`config.mk`:
```
export PLATFORM = ihp-sg13g2
export DESIGN_NAME = writeback_arbiter
export DESIGN_NICKNAME = d
export VERILOG_FILES = /design/src/rtl/writeback_arbiter_pkg.sv /design/src/rtl/wb_fifo.sv /design/src/rtl/writeback_arbiter.sv
export SDC_FILE = /design/constraint.sdc
export NUM_CORES = 2
export LEC_CHECK = 0
export BUFFER_PORTS_ARGS = -buffer_cell sg13g2_buf_2
export CORE_ASPECT_RATIO = 2
export CORE_UTILIZATION = 40
export CTS_CLUSTER_DIAMETER = 60
export DETAILED_ROUTE_END_ITERATION = 10
export SETUP_SLACK_MARGIN = 0.4
export SLEW_MARGIN = 5
export SYNTH_ARGS = -nofsm -noshare
export SYNTH_HDL_FRONTEND = slang
export SYNTH_HIERARCHICAL = 1
export SYNTH_SLANG_ARGS = --single-unit
```
`constraint.sdc`:
```
create_clock -name clk -period 3.8 [get_ports clk]
set_clock_uncertainty 0.1 [all_clocks]
set_input_delay 0.57 -clock clk [delete_from_list [all_inputs] [get_ports clk]]
set_output_delay 0.57 -clock clk [all_outputs]
set_load 0.03 [all_outputs]
```
`src/rtl/writeback_arbiter_pkg.sv`:
```
// Shared types and default widths for the writeback arbiter and its FU result buffers.
package writeback_arbiter_pkg;

    localparam int WB_FU_COUNT     = 4;
    localparam int WB_INST_ID_BITS = 6;
    localparam int WB_PRN_BITS     = 6;
    localparam int WB_MAX_OPERANDS = 3;
    localparam int WB_FIFO_DEPTH   = 2;
    localparam int WB_DATA_BITS    = 64;

    typedef struct packed {
        logic [WB_INST_ID_BITS-1:0]                    inst_id;
        logic [WB_MAX_OPERANDS-1:0][WB_PRN_BITS-1:0]   prn;
        logic [WB_MAX_OPERANDS-1:0][WB_DATA_BITS-1:0]  data;
        logic [WB_MAX_OPERANDS-1:0]                    data_valid;
    } wb_entry_t;

    // Bits one destination slot occupies in a flattened buffer entry: prn, data, valid.
    function automatic int wb_slot_bits(input int prn_bits);
        return prn_bits + WB_DATA_BITS + 1;
    endfunction

endpackage

```
`src/rtl/wb_fifo.sv`:
```
// Single-clock circular buffer holding one FU's completed results until writeback.
module wb_fifo #(
    parameter int WIDTH = 8,
    parameter int DEPTH = 2,
    localparam int PTR_W = $clog2(DEPTH),
    localparam int CNT_W = $clog2(DEPTH) + 1
) (
    input  logic             clk,
    input  logic             rst,
    input  logic             push_i,
    input  logic [WIDTH-1:0] din_i,
    input  logic             pop_i,
    output logic [WIDTH-1:0] dout_o,
    output logic [CNT_W-1:0] count_o
);

    logic [WIDTH-1:0] mem_q [DEPTH];
    logic [PTR_W-1:0] wr_ptr_q, wr_ptr_d;
    logic [PTR_W-1:0] rd_ptr_q, rd_ptr_d;
    logic [CNT_W-1:0] count_q, count_d;
    logic             push_ok, pop_ok;

    assign push_ok = push_i && (count_q != CNT_W'(DEPTH));
    assign pop_ok  = pop_i && (count_q != '0);

    // DEPTH is a power of two, so pointer overflow is the modulo wrap.
    always_comb begin
        wr_ptr_d = push_ok ? wr_ptr_q + PTR_W'(1) : wr_ptr_q;
        rd_ptr_d = pop_ok ? rd_ptr_q + PTR_W'(1) : rd_ptr_q;
        count_d  = count_q;
        unique case ({push_ok, pop_ok})
            2'b10:   count_d = count_q + CNT_W'(1);
            2'b01:   count_d = count_q - CNT_W'(1);
            default: count_d = count_q;
        endcase
    end

    always_ff @(posedge clk) begin
        if (rst) begin
            wr_ptr_q <= '0;
            rd_ptr_q <= '0;
            count_q  <= '0;
        end else begin
            wr_ptr_q <= wr_ptr_d;
            rd_ptr_q <= rd_ptr_d;
            count_q  <= count_d;
        end
    end

    always_ff @(posedge clk) begin
        if (push_ok) begin
            mem_q[wr_ptr_q] <= din_i;
        end
    end

    assign dout_o  = mem_q[rd_ptr_q];
    assign count_o = count_q;

endmodule

```
`src/rtl/writeback_arbiter.sv`:
```
// Buffers each FU's results and retires one per cycle, round-robin, to the PRF,
// issue-queue wakeup bus and ROB.
module writeback_arbiter
    import writeback_arbiter_pkg::*;
#(
    parameter int FU_COUNT     = WB_FU_COUNT,
    parameter int INST_ID_BITS = WB_INST_ID_BITS,
    parameter int PRN_BITS     = WB_PRN_BITS,
    parameter int MAX_OPERANDS = WB_MAX_OPERANDS,
    parameter int FIFO_DEPTH   = WB_FIFO_DEPTH
) (
    input  logic                    clk,
    input  logic                    rst,
    input  logic                    fu_out_valid      [FU_COUNT],
    input  logic [INST_ID_BITS-1:0] fu_out_inst_id    [FU_COUNT],
    input  logic [PRN_BITS-1:0]     fu_out_prn        [FU_COUNT][MAX_OPERANDS],
    input  logic [WB_DATA_BITS-1:0] fu_out_data       [FU_COUNT][MAX_OPERANDS],
    input  logic                    fu_out_data_valid [FU_COUNT][MAX_OPERANDS],
    output logic                    fu_wb_ready       [FU_COUNT],
    input  logic                    rob_ready,
    output logic                    prf_write_enable  [MAX_OPERANDS],
    output logic [PRN_BITS-1:0]     prf_write_prn     [MAX_OPERANDS],
    output logic [WB_DATA_BITS-1:0] prf_write_data    [MAX_OPERANDS],
    output logic                    set_prn_ready     [MAX_OPERANDS],
    output logic [PRN_BITS-1:0]     set_prn           [MAX_OPERANDS],
    output logic                    rob_complete_valid,
    output logic [INST_ID_BITS-1:0] rob_complete_inst_id
);

    localparam int SLOT_W  = wb_slot_bits(PRN_BITS);
    localparam int ENTRY_W = INST_ID_BITS + MAX_OPERANDS * SLOT_W;
    localparam int CNT_W   = $clog2(FIFO_DEPTH) + 1;
    localparam int RR_W    = (FU_COUNT > 1) ? $clog2(FU_COUNT) : 1;

    logic [ENTRY_W-1:0] fifo_dout     [FU_COUNT];
    logic [CNT_W-1:0]   fifo_count    [FU_COUNT];
    logic               fifo_push     [FU_COUNT];
    logic               fifo_pop      [FU_COUNT];
    logic               fifo_nonempty [FU_COUNT];

    logic [RR_W-1:0]    rr_q, rr_d;
    logic [RR_W:0]      idx;
    logic [RR_W-1:0]    grant_idx;
    logic               grant_any;
    logic               grant_vld;
    logic [ENTRY_W-1:0] head_entry;

    for (genvar i = 0; i < FU_COUNT; i++) begin : g_fu
        logic [ENTRY_W-1:0] din;

        // Entry layout: inst_id in the low bits, then per slot {valid, data, prn}.
        always_comb begin
            din = '0;
            din[INST_ID_BITS-1:0] = fu_out_inst_id[i];
            for (int k = 0; k < MAX_OPERANDS; k++) begin
                din[INST_ID_BITS + k*SLOT_W +: PRN_BITS]                  = fu_out_prn[i][k];
                din[INST_ID_BITS + k*SLOT_W + PRN_BITS +: WB_DATA_BITS]   = fu_out_data[i][k];
                din[INST_ID_BITS + k*SLOT_W + PRN_BITS + WB_DATA_BITS]    = fu_out_data_valid[i][k];
            end
        end

        assign fu_wb_ready[i]   = (fifo_count[i] < CNT_W'(FIFO_DEPTH));
        assign fifo_push[i]     = fu_out_valid[i] && fu_wb_ready[i];
        assign fifo_nonempty[i] = (fifo_count[i] != '0);
        assign fifo_pop[i]      = grant_vld && (grant_idx == RR_W'(i));

        wb_fifo #(
            .WIDTH (ENTRY_W),
            .DEPTH (FIFO_DEPTH)
        ) u_fifo (
            .clk     (clk),
            .rst     (rst),
            .push_i  (fifo_push[i]),
            .din_i   (din),
            .pop_i   (fifo_pop[i]),
            .dout_o  (fifo_dout[i]),
            .count_o (fifo_count[i])
        );
    end

    // First non-empty buffer at or after the round-robin pointer wins.
    always_comb begin
        grant_any = 1'b0;
        grant_idx = '0;
        idx       = '0;
        for (int off = 0; off < FU_COUNT; off++) begin
            idx = {1'b0, rr_q} + (RR_W+1)'(off);
            if (idx >= (RR_W+1)'(FU_COUNT)) begin
                idx = idx - (RR_W+1)'(FU_COUNT);
            end
            if (!grant_any && fifo_nonempty[idx[RR_W-1:0]]) begin
                grant_any = 1'b1;
                grant_idx = idx[RR_W-1:0];
            end
        end
    end

    assign grant_vld = grant_any && rob_ready && !rst;

    always_comb begin
        rr_d = rr_q;
        if (grant_vld) begin
            rr_d = (grant_idx == RR_W'(FU_COUNT - 1)) ? '0 : grant_idx + RR_W'(1);
        end
    end

    always_ff @(posedge clk) begin
        if (rst) begin
            rr_q <= '0;
        end else begin
            rr_q <= rr_d;
        end
    end

    // A zeroed head keeps every output quiet when nothing is granted.
    always_comb begin
        head_entry           = grant_vld ? fifo_dout[grant_idx] : '0;
        rob_complete_valid   = grant_vld;
        rob_complete_inst_id = head_entry[INST_ID_BITS-1:0];
        for (int k = 0; k < MAX_OPERANDS; k++) begin
            prf_write_prn[k]    = head_entry[INST_ID_BITS + k*SLOT_W +: PRN_BITS];
            prf_write_data[k]   = head_entry[INST_ID_BITS + k*SLOT_W + PRN_BITS +: WB_DATA_BITS];
            prf_write_enable[k] = head_entry[INST_ID_BITS + k*SLOT_W + PRN_BITS + WB_DATA_BITS];
            set_prn_ready[k]    = prf_write_enable[k];
            set_prn[k]          = prf_write_prn[k];
        end
    end

endmodule
```
`ihp-sg13g2_excerpts/config.mk`:
```
# Excerpt of ihp-sg13g2/config.mk
# The design's config.mk overrides what is set with ?=.
export DONT_USE_CELLS += \
sg13g2_lgcp_1 \
sg13g2_sighold \
sg13g2_slgcp_1 \
sg13g2_dfrbp_2
export IO_PLACER_V ?= Metal2
export IO_PLACER_H ?= Metal3
export CORE_MARGIN ?= 17.5
export PLACE_DENSITY ?= 0.65
export MIN_ROUTING_LAYER    ?= Metal2
export MAX_ROUTING_LAYER    ?= Metal5
```
`ihp-sg13g2_excerpts/tech.lef`:
```
# Excerpt of ihp-sg13g2/lef/sg13g2_tech.lef
LAYER Metal1
  TYPE ROUTING ;
  DIRECTION HORIZONTAL ;
  PITCH 0.42 ;
  WIDTH 0.16 ;
END Metal1
LAYER Metal2
  TYPE ROUTING ;
  DIRECTION VERTICAL ;
  PITCH 0.48 ;
  WIDTH 0.20 ;
END Metal2
LAYER Metal3
  TYPE ROUTING ;
  DIRECTION HORIZONTAL ;
  PITCH 0.42 ;
  WIDTH 0.20 ;
END Metal3
LAYER Metal4
  TYPE ROUTING ;
  DIRECTION VERTICAL ;
  PITCH 0.48 ;
  WIDTH 0.20 ;
END Metal4
LAYER Metal5
  TYPE ROUTING ;
  DIRECTION HORIZONTAL ;
  PITCH 0.42 ;
  WIDTH 0.20 ;
END Metal5
# Excerpt of ihp-sg13g2/lef/sg13g2_stdcell.lef
SITE CoreSite
  CLASS CORE ;
  SIZE 0.48 BY 3.78 ;
END CoreSite
```
`ihp-sg13g2_excerpts/setRC.tcl`:
```
# Excerpt of ihp-sg13g2/setRC.tcl
# kohm/um and pF/um, for estimates until the routed wires are extracted.
set_layer_rc -layer Metal2 -resistance 2.53519E-03 -capacitance 1.69121E-04
set_layer_rc -layer Metal3 -resistance 1.54329E-03 -capacitance 1.82832E-04
set_layer_rc -layer Metal4 -resistance 6.31424E-04 -capacitance 1.66454E-04
set_layer_rc -layer Metal5 -resistance 6.84051E-04 -capacitance 8.57431E-05
set_wire_rc -signal -resistance 2.07259E-03 -capacitance 1.73072E-04
set_wire_rc -clock -resistance 2.48603E-03 -capacitance 1.44812E-04
```
`ihp-sg13g2_excerpts/cells.lib`:
```
/* Parts of the Liberty data used for synthesis and timing (excerpt, values as in the source).
   Cells: for some kinds of gate, the type with the most instances after synthesis. It also covers
   part of the worst setup path after synthesis. Delay tables are given for some arcs of that path.
   The other tables are samples, cut to their first index points. Everything else is left out. */
/* ihp-sg13g2/lib/sg13g2_stdcell_typ_1p20V_25C.lib */
library (sg13g2_stdcell_typ_1p20V_25C) {
  delay_model : table_lookup;
  capacitive_load_unit (1,pf);
  leakage_power_unit : "1pW";
  time_unit : "1ns";
  voltage_unit : "1V";
  input_threshold_pct_fall : 50;
  input_threshold_pct_rise : 50;
  nom_temperature : 25;
  nom_voltage : 1.2;
  output_threshold_pct_fall : 50;
  output_threshold_pct_rise : 50;
  slew_lower_threshold_pct_fall : 20;
  slew_lower_threshold_pct_rise : 20;
  slew_upper_threshold_pct_fall : 80;
  slew_upper_threshold_pct_rise : 80;
  operating_conditions (sg13g2_stdcell_typ_1p20V_25C) {
    process : 1;
    temperature : 25;
    voltage : 1.2;
  }
  lu_table_template (TIMING_DELAY_7x7ds1) {
    variable_1 : input_net_transition;
    variable_2 : total_output_net_capacitance;
  }
  power_lut_template (passive_POWER_7x1ds1) {
    variable_1 : input_transition_time;
  }
  cell (sg13g2_and2_1) {
    area : 9.072;
    cell_leakage_power : 137.61;
    pin (X) {
      direction : "output";
      function : "(A*B)";
      max_capacitance : 0.3;
      timing () {
        related_pin : "B";
        timing_sense : positive_unate;
        timing_type : combinational;
        cell_rise (TIMING_DELAY_7x7ds1) {
          index_1 ("0.0186, 0.0966, 0.174, 0.3294, 0.6408, 1.263, 2.5074");
          index_2 ("0.001, 0.0234, 0.039, 0.0648, 0.108, 0.18, 0.3");
          values ( \
            "0.0708644, 0.139707, 0.183297, 0.254913, 0.374553, 0.573992, 0.906072", \
            "0.101782, 0.171414, 0.21506, 0.286705, 0.406499, 0.60576, 0.938076", \
            "0.12286, 0.19369, 0.237393, 0.309169, 0.428788, 0.628273, 0.960245", \
            "0.153264, 0.226618, 0.270243, 0.341977, 0.461873, 0.661303, 0.993491", \
            "0.194895, 0.275986, 0.319144, 0.390797, 0.510158, 0.709518, 1.04161", \
            "0.249501, 0.343695, 0.388548, 0.460117, 0.57928, 0.778562, 1.11102", \
            "0.321032, 0.436225, 0.485923, 0.559083, 0.679413, 0.879465, 1.2122" \
          );
        }
      }
    }
    pin (A) {
      direction : "input";
      capacitance : 0.00254256;
      rise_capacitance : 0.00254437;
      fall_capacitance : 0.00254074;
    }
    pin (B) {
      direction : "input";
      capacitance : 0.00253612;
      rise_capacitance : 0.0025895;
      fall_capacitance : 0.00248274;
    }
  }
  cell (sg13g2_buf_16) {
    area : 45.36;
    cell_leakage_power : 1385.39;
    pin (X) {
      direction : "output";
      function : "A";
      max_capacitance : 4.8;
      timing () {
        related_pin : "A";
        timing_sense : positive_unate;
        timing_type : combinational;
        cell_fall (TIMING_DELAY_7x7ds1) {
          index_1 ("0.0186, 0.0966, 0.174, 0.3294, 0.6408, 1.263, 2.5074");
          index_2 ("0.001, 0.3744, 0.624, 1.0368, 1.728, 2.88, 4.8");
          values ( \
            "0.0631229, 0.12956, 0.165312, 0.223308, 0.320019, 0.480939, 0.749005", \
            "0.100157, 0.167888, 0.203552, 0.261638, 0.358405, 0.519348, 0.78702", \
            "0.124746, 0.194519, 0.230303, 0.288416, 0.385101, 0.546034, 0.813954", \
            "0.160312, 0.234926, 0.270804, 0.328902, 0.425571, 0.586231, 0.854067", \
            "0.208986, 0.292811, 0.329244, 0.386726, 0.482565, 0.643289, 0.910704", \
            "0.26891, 0.367907, 0.406347, 0.464199, 0.560185, 0.719694, 0.985989", \
            "0.346639, 0.465055, 0.50836, 0.569306, 0.66554, 0.826143, 1.0922" \
          );
        }
      }
    }
    pin (A) {
      direction : "input";
      capacitance : 0.0170499;
      rise_capacitance : 0.0173358;
      fall_capacitance : 0.016764;
    }
  }
  cell (sg13g2_dfrbpq_1) {
    area : 48.9888;
    cell_leakage_power : 510.516;
    pin (Q) {
      direction : "output";
      function : "IQ";
      max_capacitance : 0.3;
    }
    pin (CLK) {
      direction : "input";
      capacitance : 0.00276968;
      rise_capacitance : 0.00296935;
      fall_capacitance : 0.00253673;
      internal_power () {
        rise_power (passive_POWER_7x1ds1) {
          index_1 ("0.0186, 0.0966");
          values ( \
            "0.0110468, 0.0106605" \
          );
        }
      }
    }
    pin (D) {
      direction : "input";
      capacitance : 0.00141962;
      rise_capacitance : 0.00140953;
      fall_capacitance : 0.00142972;
    }
    pin (RESET_B) {
      direction : "input";
      capacitance : 0.00508666;
      rise_capacitance : 0.00509659;
      fall_capacitance : 0.00507838;
    }
    ff (IQ,IQN) {
      clear : "RESET_B'";
      clocked_on : "CLK";
      next_state : "D";
    }
  }
  cell (sg13g2_mux2_1) {
    area : 18.144;
    cell_leakage_power : 246.339;
    pin (X) {
      direction : "output";
      function : "(!S*A0)+(S*A1)";
      max_capacitance : 0.3;
    }
    pin (A0) {
      direction : "input";
      capacitance : 0.00278055;
      rise_capacitance : 0.00282301;
      fall_capacitance : 0.00273808;
    }
    pin (A1) {
      direction : "input";
      capacitance : 0.00288461;
      rise_capacitance : 0.0029269;
      fall_capacitance : 0.00284232;
    }
    pin (S) {
      direction : "input";
      capacitance : 0.00505031;
      rise_capacitance : 0.00509659;
      fall_capacitance : 0.00500403;
    }
  }
}
```
### Yosys cells after proc, flatten, opt, wreduce, memory -nomap -nowiden

Memories as Yosys holds them, arrays and structs flattened. A register that Yosys moved wholly into a read port is not among the register bits.
Cells that the tools add are included.
W data, S select, Z words.

| operators by class | value |
|---|---|
| eq/ne operators | 15 |
| add/subtract/negate cells | 24 |
| mux-type cells | 49 |
| bitwise operators | 5 |
| order comparisons | 13 |
| reduce and logical (&&, ||, !) cells | 34 |

Operators by type and width:

| cell | count |
|---|---|
| $mux W219 | 3 |
| $bmux W219 S2 | 1 |
| $mux W1 | 28 |
| $ge A3 B3 Y1 const B | 8 |
| $logic_and A1 B1 Y1 | 21 |
| $mux W2 | 9 |
| $pmux W2 S2 | 4 |
| $reduce_bool A2 Y1 | 8 |
| $sub A2 B1 Y2 const B | 8 |
| $not A2 Y3 | 5 |
| $eq A2 B2 Y1 const B | 6 |
| $add A2 B1 Y2 const B | 5 |
| $eq A2 B1 Y1 const B | 5 |
| $add A1 B1 Y1 const B | 8 |
| $bmux W1 S2 | 4 |
| $lt A2 B2 Y1 const B | 4 |
| $ne A2 B2 Y1 const B | 4 |
| $add A2 B2 Y3 const B | 2 |
| $logic_not A1 Y1 | 4 |
| $add A2 B1 Y3 const B | 1 |
| $ge A2 B3 Y1 const B | 1 |
| $logic_not A2 Y1 | 1 |

| storage, ports and cells | value |
|---|---|
| memories | 4 |
| bits in registers | 18 |
| bits in writable memories | 1,752 |
| output and inout port bits | 245 |

Memory list:

| memory | words | bits a word | read ports | clocked after memory_dff | wr ports | RTL line | source |
|---|---|---|---|---|---|---|---|
| g_fu[0].u_fifo.mem_q | 2 | 219 | 1 | 1 | 1 | wb_fifo.sv:17 | `logic [WIDTH-1:0] mem_q [DEPTH];` |
| g_fu[1].u_fifo.mem_q | 2 | 219 | 1 | 1 | 1 | wb_fifo.sv:17 |  |
| g_fu[2].u_fifo.mem_q | 2 | 219 | 1 | 1 | 1 | wb_fifo.sv:17 |  |
| g_fu[3].u_fifo.mem_q | 2 | 219 | 1 | 1 | 1 | wb_fifo.sv:17 |  |

### Depth between registers and ports, before layout

| logic depth | value |
|---|---|
| word-level depth | 22 |
| gate-level depth with buffers | 12 |
| gate-level depth less buffers | 8 |

### Hierarchy

Netlist, hierarchy kept.

By module, submodules not included:

| module | cells an instance | instances | area each (um^2) |
|---|---|---|---|
| wb_fifo | 1,202 | 4 | 35,921.5 |
| writeback_arbiter | 578 | 1 | 12,884.0 |

### Worst setup path before layout

Ideal clock, no wire load.

| path | value |
|---|---|
| path type | reg-to-output |
| start | register g_fu[0].u_fifo.count_q[0] |
| end | output port set_prn[10] (netlist name) |
| arrival time | 1.424 ns |
| required time | 3.130 ns |
| buffers on the path | 5 |
| slack | 1.706 ns |
| stages on the path, launching flop included | 11 |
| cell sequence | dfrbpq_1 or2_1 buf_4 a221oi_1 o21ai_1 buf_4 buf_16 buf_16 mux4_1 and2_1 buf_1 |

RTL lines:

| item | RTL line | source |
|---|---|---|
| from (decl) | wb_fifo.sv:20 | `logic [CNT_W-1:0] count_q, count_d;` |
| from (signal assigned) | wb_fifo.sv:46 | `count_q <= count_d;` |
| to (decl) | writeback_arbiter.sv:25 | `output logic [PRN_BITS-1:0] set_prn [MAX_OPERANDS],` |

### Cells and area after synthesis, for the excerpt's cell types

Instances and area:

| library cell | count | area (um^2) |
|---|---|---|
| mux2_1 | 2,632 | 47,755.0 |
| dfrbpq_1 | 1,774 | 86,906.1 |
| and2_1 | 224 | 2,032.1 |
| buf_16 | 133 | 6,032.9 |
| types not in the excerpt (26) | 623 | 13,843.8 |
| total | 5,386 | 156,569.9 |

### Cell delays on the worst setup path before layout

Ideal clock, no wire load.

| launch | value |
|---|---|
| path type | reg-to-output |
| launch clock arrival | 0.0000 ns |

Arcs:

| library cell | timing arc | transitions | input transition (ns) | load (pF) | cell delay (ns) |
|---|---|---|---|---|---|
| dfrbpq_1 | CLK to Q | rise to fall | 0.0000 | 0.0190 | 0.1894 |
| or2_1 | B to X | fall to fall | 0.0661 | 0.0036 | 0.1129 |
| buf_4 | A to X | fall to fall | 0.0304 | 0.0110 | 0.0751 |
| a221oi_1 | B1 to Y | fall to rise | 0.0241 | 0.0035 | 0.1194 |
| o21ai_1 | A1 to Y | rise to fall | 0.1137 | 0.0036 | 0.0890 |
| buf_4 | A to X | fall to fall | 0.0509 | 0.0503 | 0.1123 |
| buf_16 | A to X | fall to fall | 0.0529 | 0.1341 | 0.1033 |
| buf_16 | A to X | fall to fall | 0.0416 | 0.0667 | 0.0858 |
| mux4_1 | S0 to X | fall to rise | 0.0290 | 0.0026 | 0.1865 |
| and2_1 | B to X | rise to rise | 0.0338 | 0.0323 | 0.1707 |
| buf_1 | A to X | rise to rise | 0.1408 | 0.0300 | 0.1800 |

| at the end point | value |
|---|---|
| arrival time | 1.4244 ns |
| required time | 3.1300 ns |
| slack | 1.7056 ns |

==> metrics.yaml <==
slew_headroom_pct: 52.8
period_minus_slack_ns: 3.05
wire_per_inst_um: 44.1
drv_fanout: 1
clkLatencyLatePin_ns: 0.43
drive_gt1_share_pct: 17.8
drc: 0
grt_max_degree: 9
routed_wl_um: 406000
irDropWorstVdd_v: 0.00553
leakagePower_nw: 13700
crit_required_ns: 3.13
cpPeakStageDelay_ns: 0.31
maxSlewViolCount: 0
nWellTaps: 0
root_buffer: "buf_16"
start_kind: "flip-flop"
ys_warn_count: 7
dp_cells: 8501
pwr-share-clk_pct: 27.1
hold_viol: 0
crit_type: "reg2out"
status: "finished, violations left"
crit_path_frequent_cell: "buf_2"
coreArea_sq_mm: 0.389
pwr-share-comb_pct: 21.0
drt_iter0_drc: 2843
tns_ns: 0
area_growth_pct: 24.8
dp_hpwl_um: 336000
arrival_ns: 2.38
tritoncts: "built"
power_density_mw_per_mm2: 359
antenna_found_initial: 41
place_ws_ns: 0.394
maxCapViolCount: 0
cp_max_fo: 8
seq_area_frac_synth_pct: 55.5
boundaryPins: 1128
rows: 233
cp_cell_sequence: "or2_1 > a221oi_1 > o21ai_1 > buf_2 > buf_8 > buf_4 > buf_2 > buf_2 > mux4_1 > and2_1 > buf_2"
cts_buffer_depth: 4
clkSlewWorstSetupHoldPaths_ns: 0.02
die_w_um: 477
post_synth.cell_area_avg_sq_um: 29.1
final.setup.worst_slack_ns: 0.754
cts_max_level: 6
numPortBuffers: 1127
grt_pass1_wl_um: 554000
worst_slew_pin_slew_ns: 1.18
final_area_sq_mm: 0.195
final_common_cell: "mux2_1"
placed_area_sq_mm: 0.175
worst-path-buf-inv: 6
failed_checks: "fanout limit"
die-area_sq_mm: 0.439
cpLargestDelayFamily: "buffers and inverters"
grt_pass1_vias: 59300
yosysUniqueCellTypes: 30
vias: 54200
hold_path.class: "reg2reg"
start_util_pct: 40.2
intPower_mw: 55.5
gp_congestion: 0.637
nNetsFinal: 10000
rsz0062_at_grt: "false"
slowest_stage: "mux4_1"
die_h_um: 920
grt_overflow: 0
syn-instance-count: 5386
vias_per_cell: 5.89
setup_viol: 0
final_cell_mix: "2,632 x mux2_1, 1,774 x tiehi, 1,770 x dfrbpq_1"
p_seq_share_pct: 52.0
cts_buffers: 302
stdcell_count: 9190
route.antenna.remaining_nets: 0
max_freq_mhz: 328
switching_share_pct: 21.0
fin_crit_sh_pct: 80.1
synthesis.area_sq_mm: 0.157
endpoint_kind: "output pin"
clock-sinks: 1774
drt_first_pass_iters: 5
p_total_mw: 70.2
grt_use_total_pct: 11.6
switchingPower_mw: 14.7
ys_ff_latch: 1774
## synth_stat cells
library cell | count | area (sq um)
inv_1 | 12 | 65.3
buf_1 | 25 | 181
nand2_1 | 1 | 7.26
a21oi_1 | 16 | 145
mux4_1 | 219 | 8340
buf_2 | 110 | 998
nor3_2 | 4 | 65.3
nand3b_1 | 9 | 114
a221oi_1 | 2 | 29.0
nor2_1 | 14 | 102
buf_4 | 28 | 406
or2_1 | 4 | 36.3
buf_8 | 114 | 2690
o21ai_1 | 12 | 109
dfrbpq_1 | 1774 | 86900
nor2_2 | 2 | 21.8
xnor2_1 | 1 | 14.5
nor3_1 | 5 | 45.4
xor2_1 | 4 | 58.1
nand2b_2 | 4 | 58.1
and2_1 | 224 | 2030
buf_16 | 133 | 6030
nand3_1 | 8 | 72.6
tiehi | 5 | 36.3
a22oi_1 | 2 | 21.7
nor2b_1 | 8 | 72.6
a21o_1 | 4 | 50.8
inv_8 | 1 | 18.1
nand2b_1 | 9 | 81.6
mux2_1 | 2632 | 47800
## metal layers
metal,wire (um),share of wire (%),vias to the layer above,global-route usage (%)
Metal4,10100,2.5,52,0.346
Metal2,213000,53,25900,28.1
Metal1,-,-,27200,-
Metal5,403,0.099,-,0
Metal3,182000,45,1035,18.7
## final cells by class
cell class | instances | area [sq um]
fillers | 20600 | 194000
clock buffers | 336 | 15200
flip-flops and latches | 1774 | 86900
repair buffers | 2089 | 20900
multi-input cells | 3184 | 59200
tie cells | 1774 | 12900
inverters | 13 | 83.5
clock inverters | 14 | 99.8
diodes | 6 | 32.7
## flip-flops by register name, indices dropped and copies added (netlist names), named ones only
register and cells:
g_fu.u_fifo/mem_q 1752, g_fu.u_fifo/count_o 8, g_fu.u_fifo/rd_ptr_q 4, rr_q 2, g_fu.u_fifo/wr_ptr_q 4
## worst register-to-register path, stage by stage (launching register included)
cell and delay (ns):
dfrbpq_1 0.18, buf_1 0.16, nor2b_1 0.28, nand3_1 1.03, buf_4 0.34, buf_1 0.23, buf_1 0.20, mux2_1 0.17
## cell families after synthesis
kind of cell | share of synthesized area [%]
other cells | 0.0232
mux | 35.8
compound gates | 0.227
simple gates | 1.73
buf+inv | 6.64
flops | 55.5
xor+xnor | 0.0464
## through the flow
step                util (%)  hold slack, ns
finish                  50.2           0.213
global route            50.2         0.00386
CTS                     50.2       0.0000125
detailed placement      44.8           0.209
global placement        44.8           0.208
floorplan                  -           0.199
## repair_timing
| item | in CTS | in global routing |
|---|---|---|
| gates resized for setup | 11 | 11 |
| pin swaps | 2 | 0 |
| setup buffers | 4 | 0 |
| setup endpoints to repair | 229 | 98 |
| hold endpoints to repair | 611 | 0 |
| hold buffers | 329 | 0 |
## power groups by stage
stage	sequential [mW]	clock [mW]	combinational, mW
final	36.5	19.0	14.7
after global routing	36.9	19.8	15.6
after CTS	36.5	19.1	14.7
after detailed placement	36.7	0	14.3
after global placement	36.3	0	14.2
after floorplan	35.7	0	11.5
## path summary, 6_finish.rpt
| path | start | endpoint | slack [ns] | cells after the start |
|---|---|---|---|---|
| setup / recovery | g_fu[0].u_fifo/count_o[0] | prf_write_data[88] | 0.75 | 11 |
| hold / removal | g_fu[2].u_fifo/mem_q[0][84] | g_fu[2].u_fifo/mem_q[0][84] | 0.21 | 1 |
| hold reg to reg | g_fu[2].u_fifo/mem_q[0][84] | g_fu[2].u_fifo/mem_q[0][84] | 0.21 | 1 |
| setup reg to reg | g_fu[2].u_fifo/count_o[1] | g_fu[2].u_fifo/mem_q[1][91] | 1.00 | 7 |
Power figures use the tool's default switching activity.
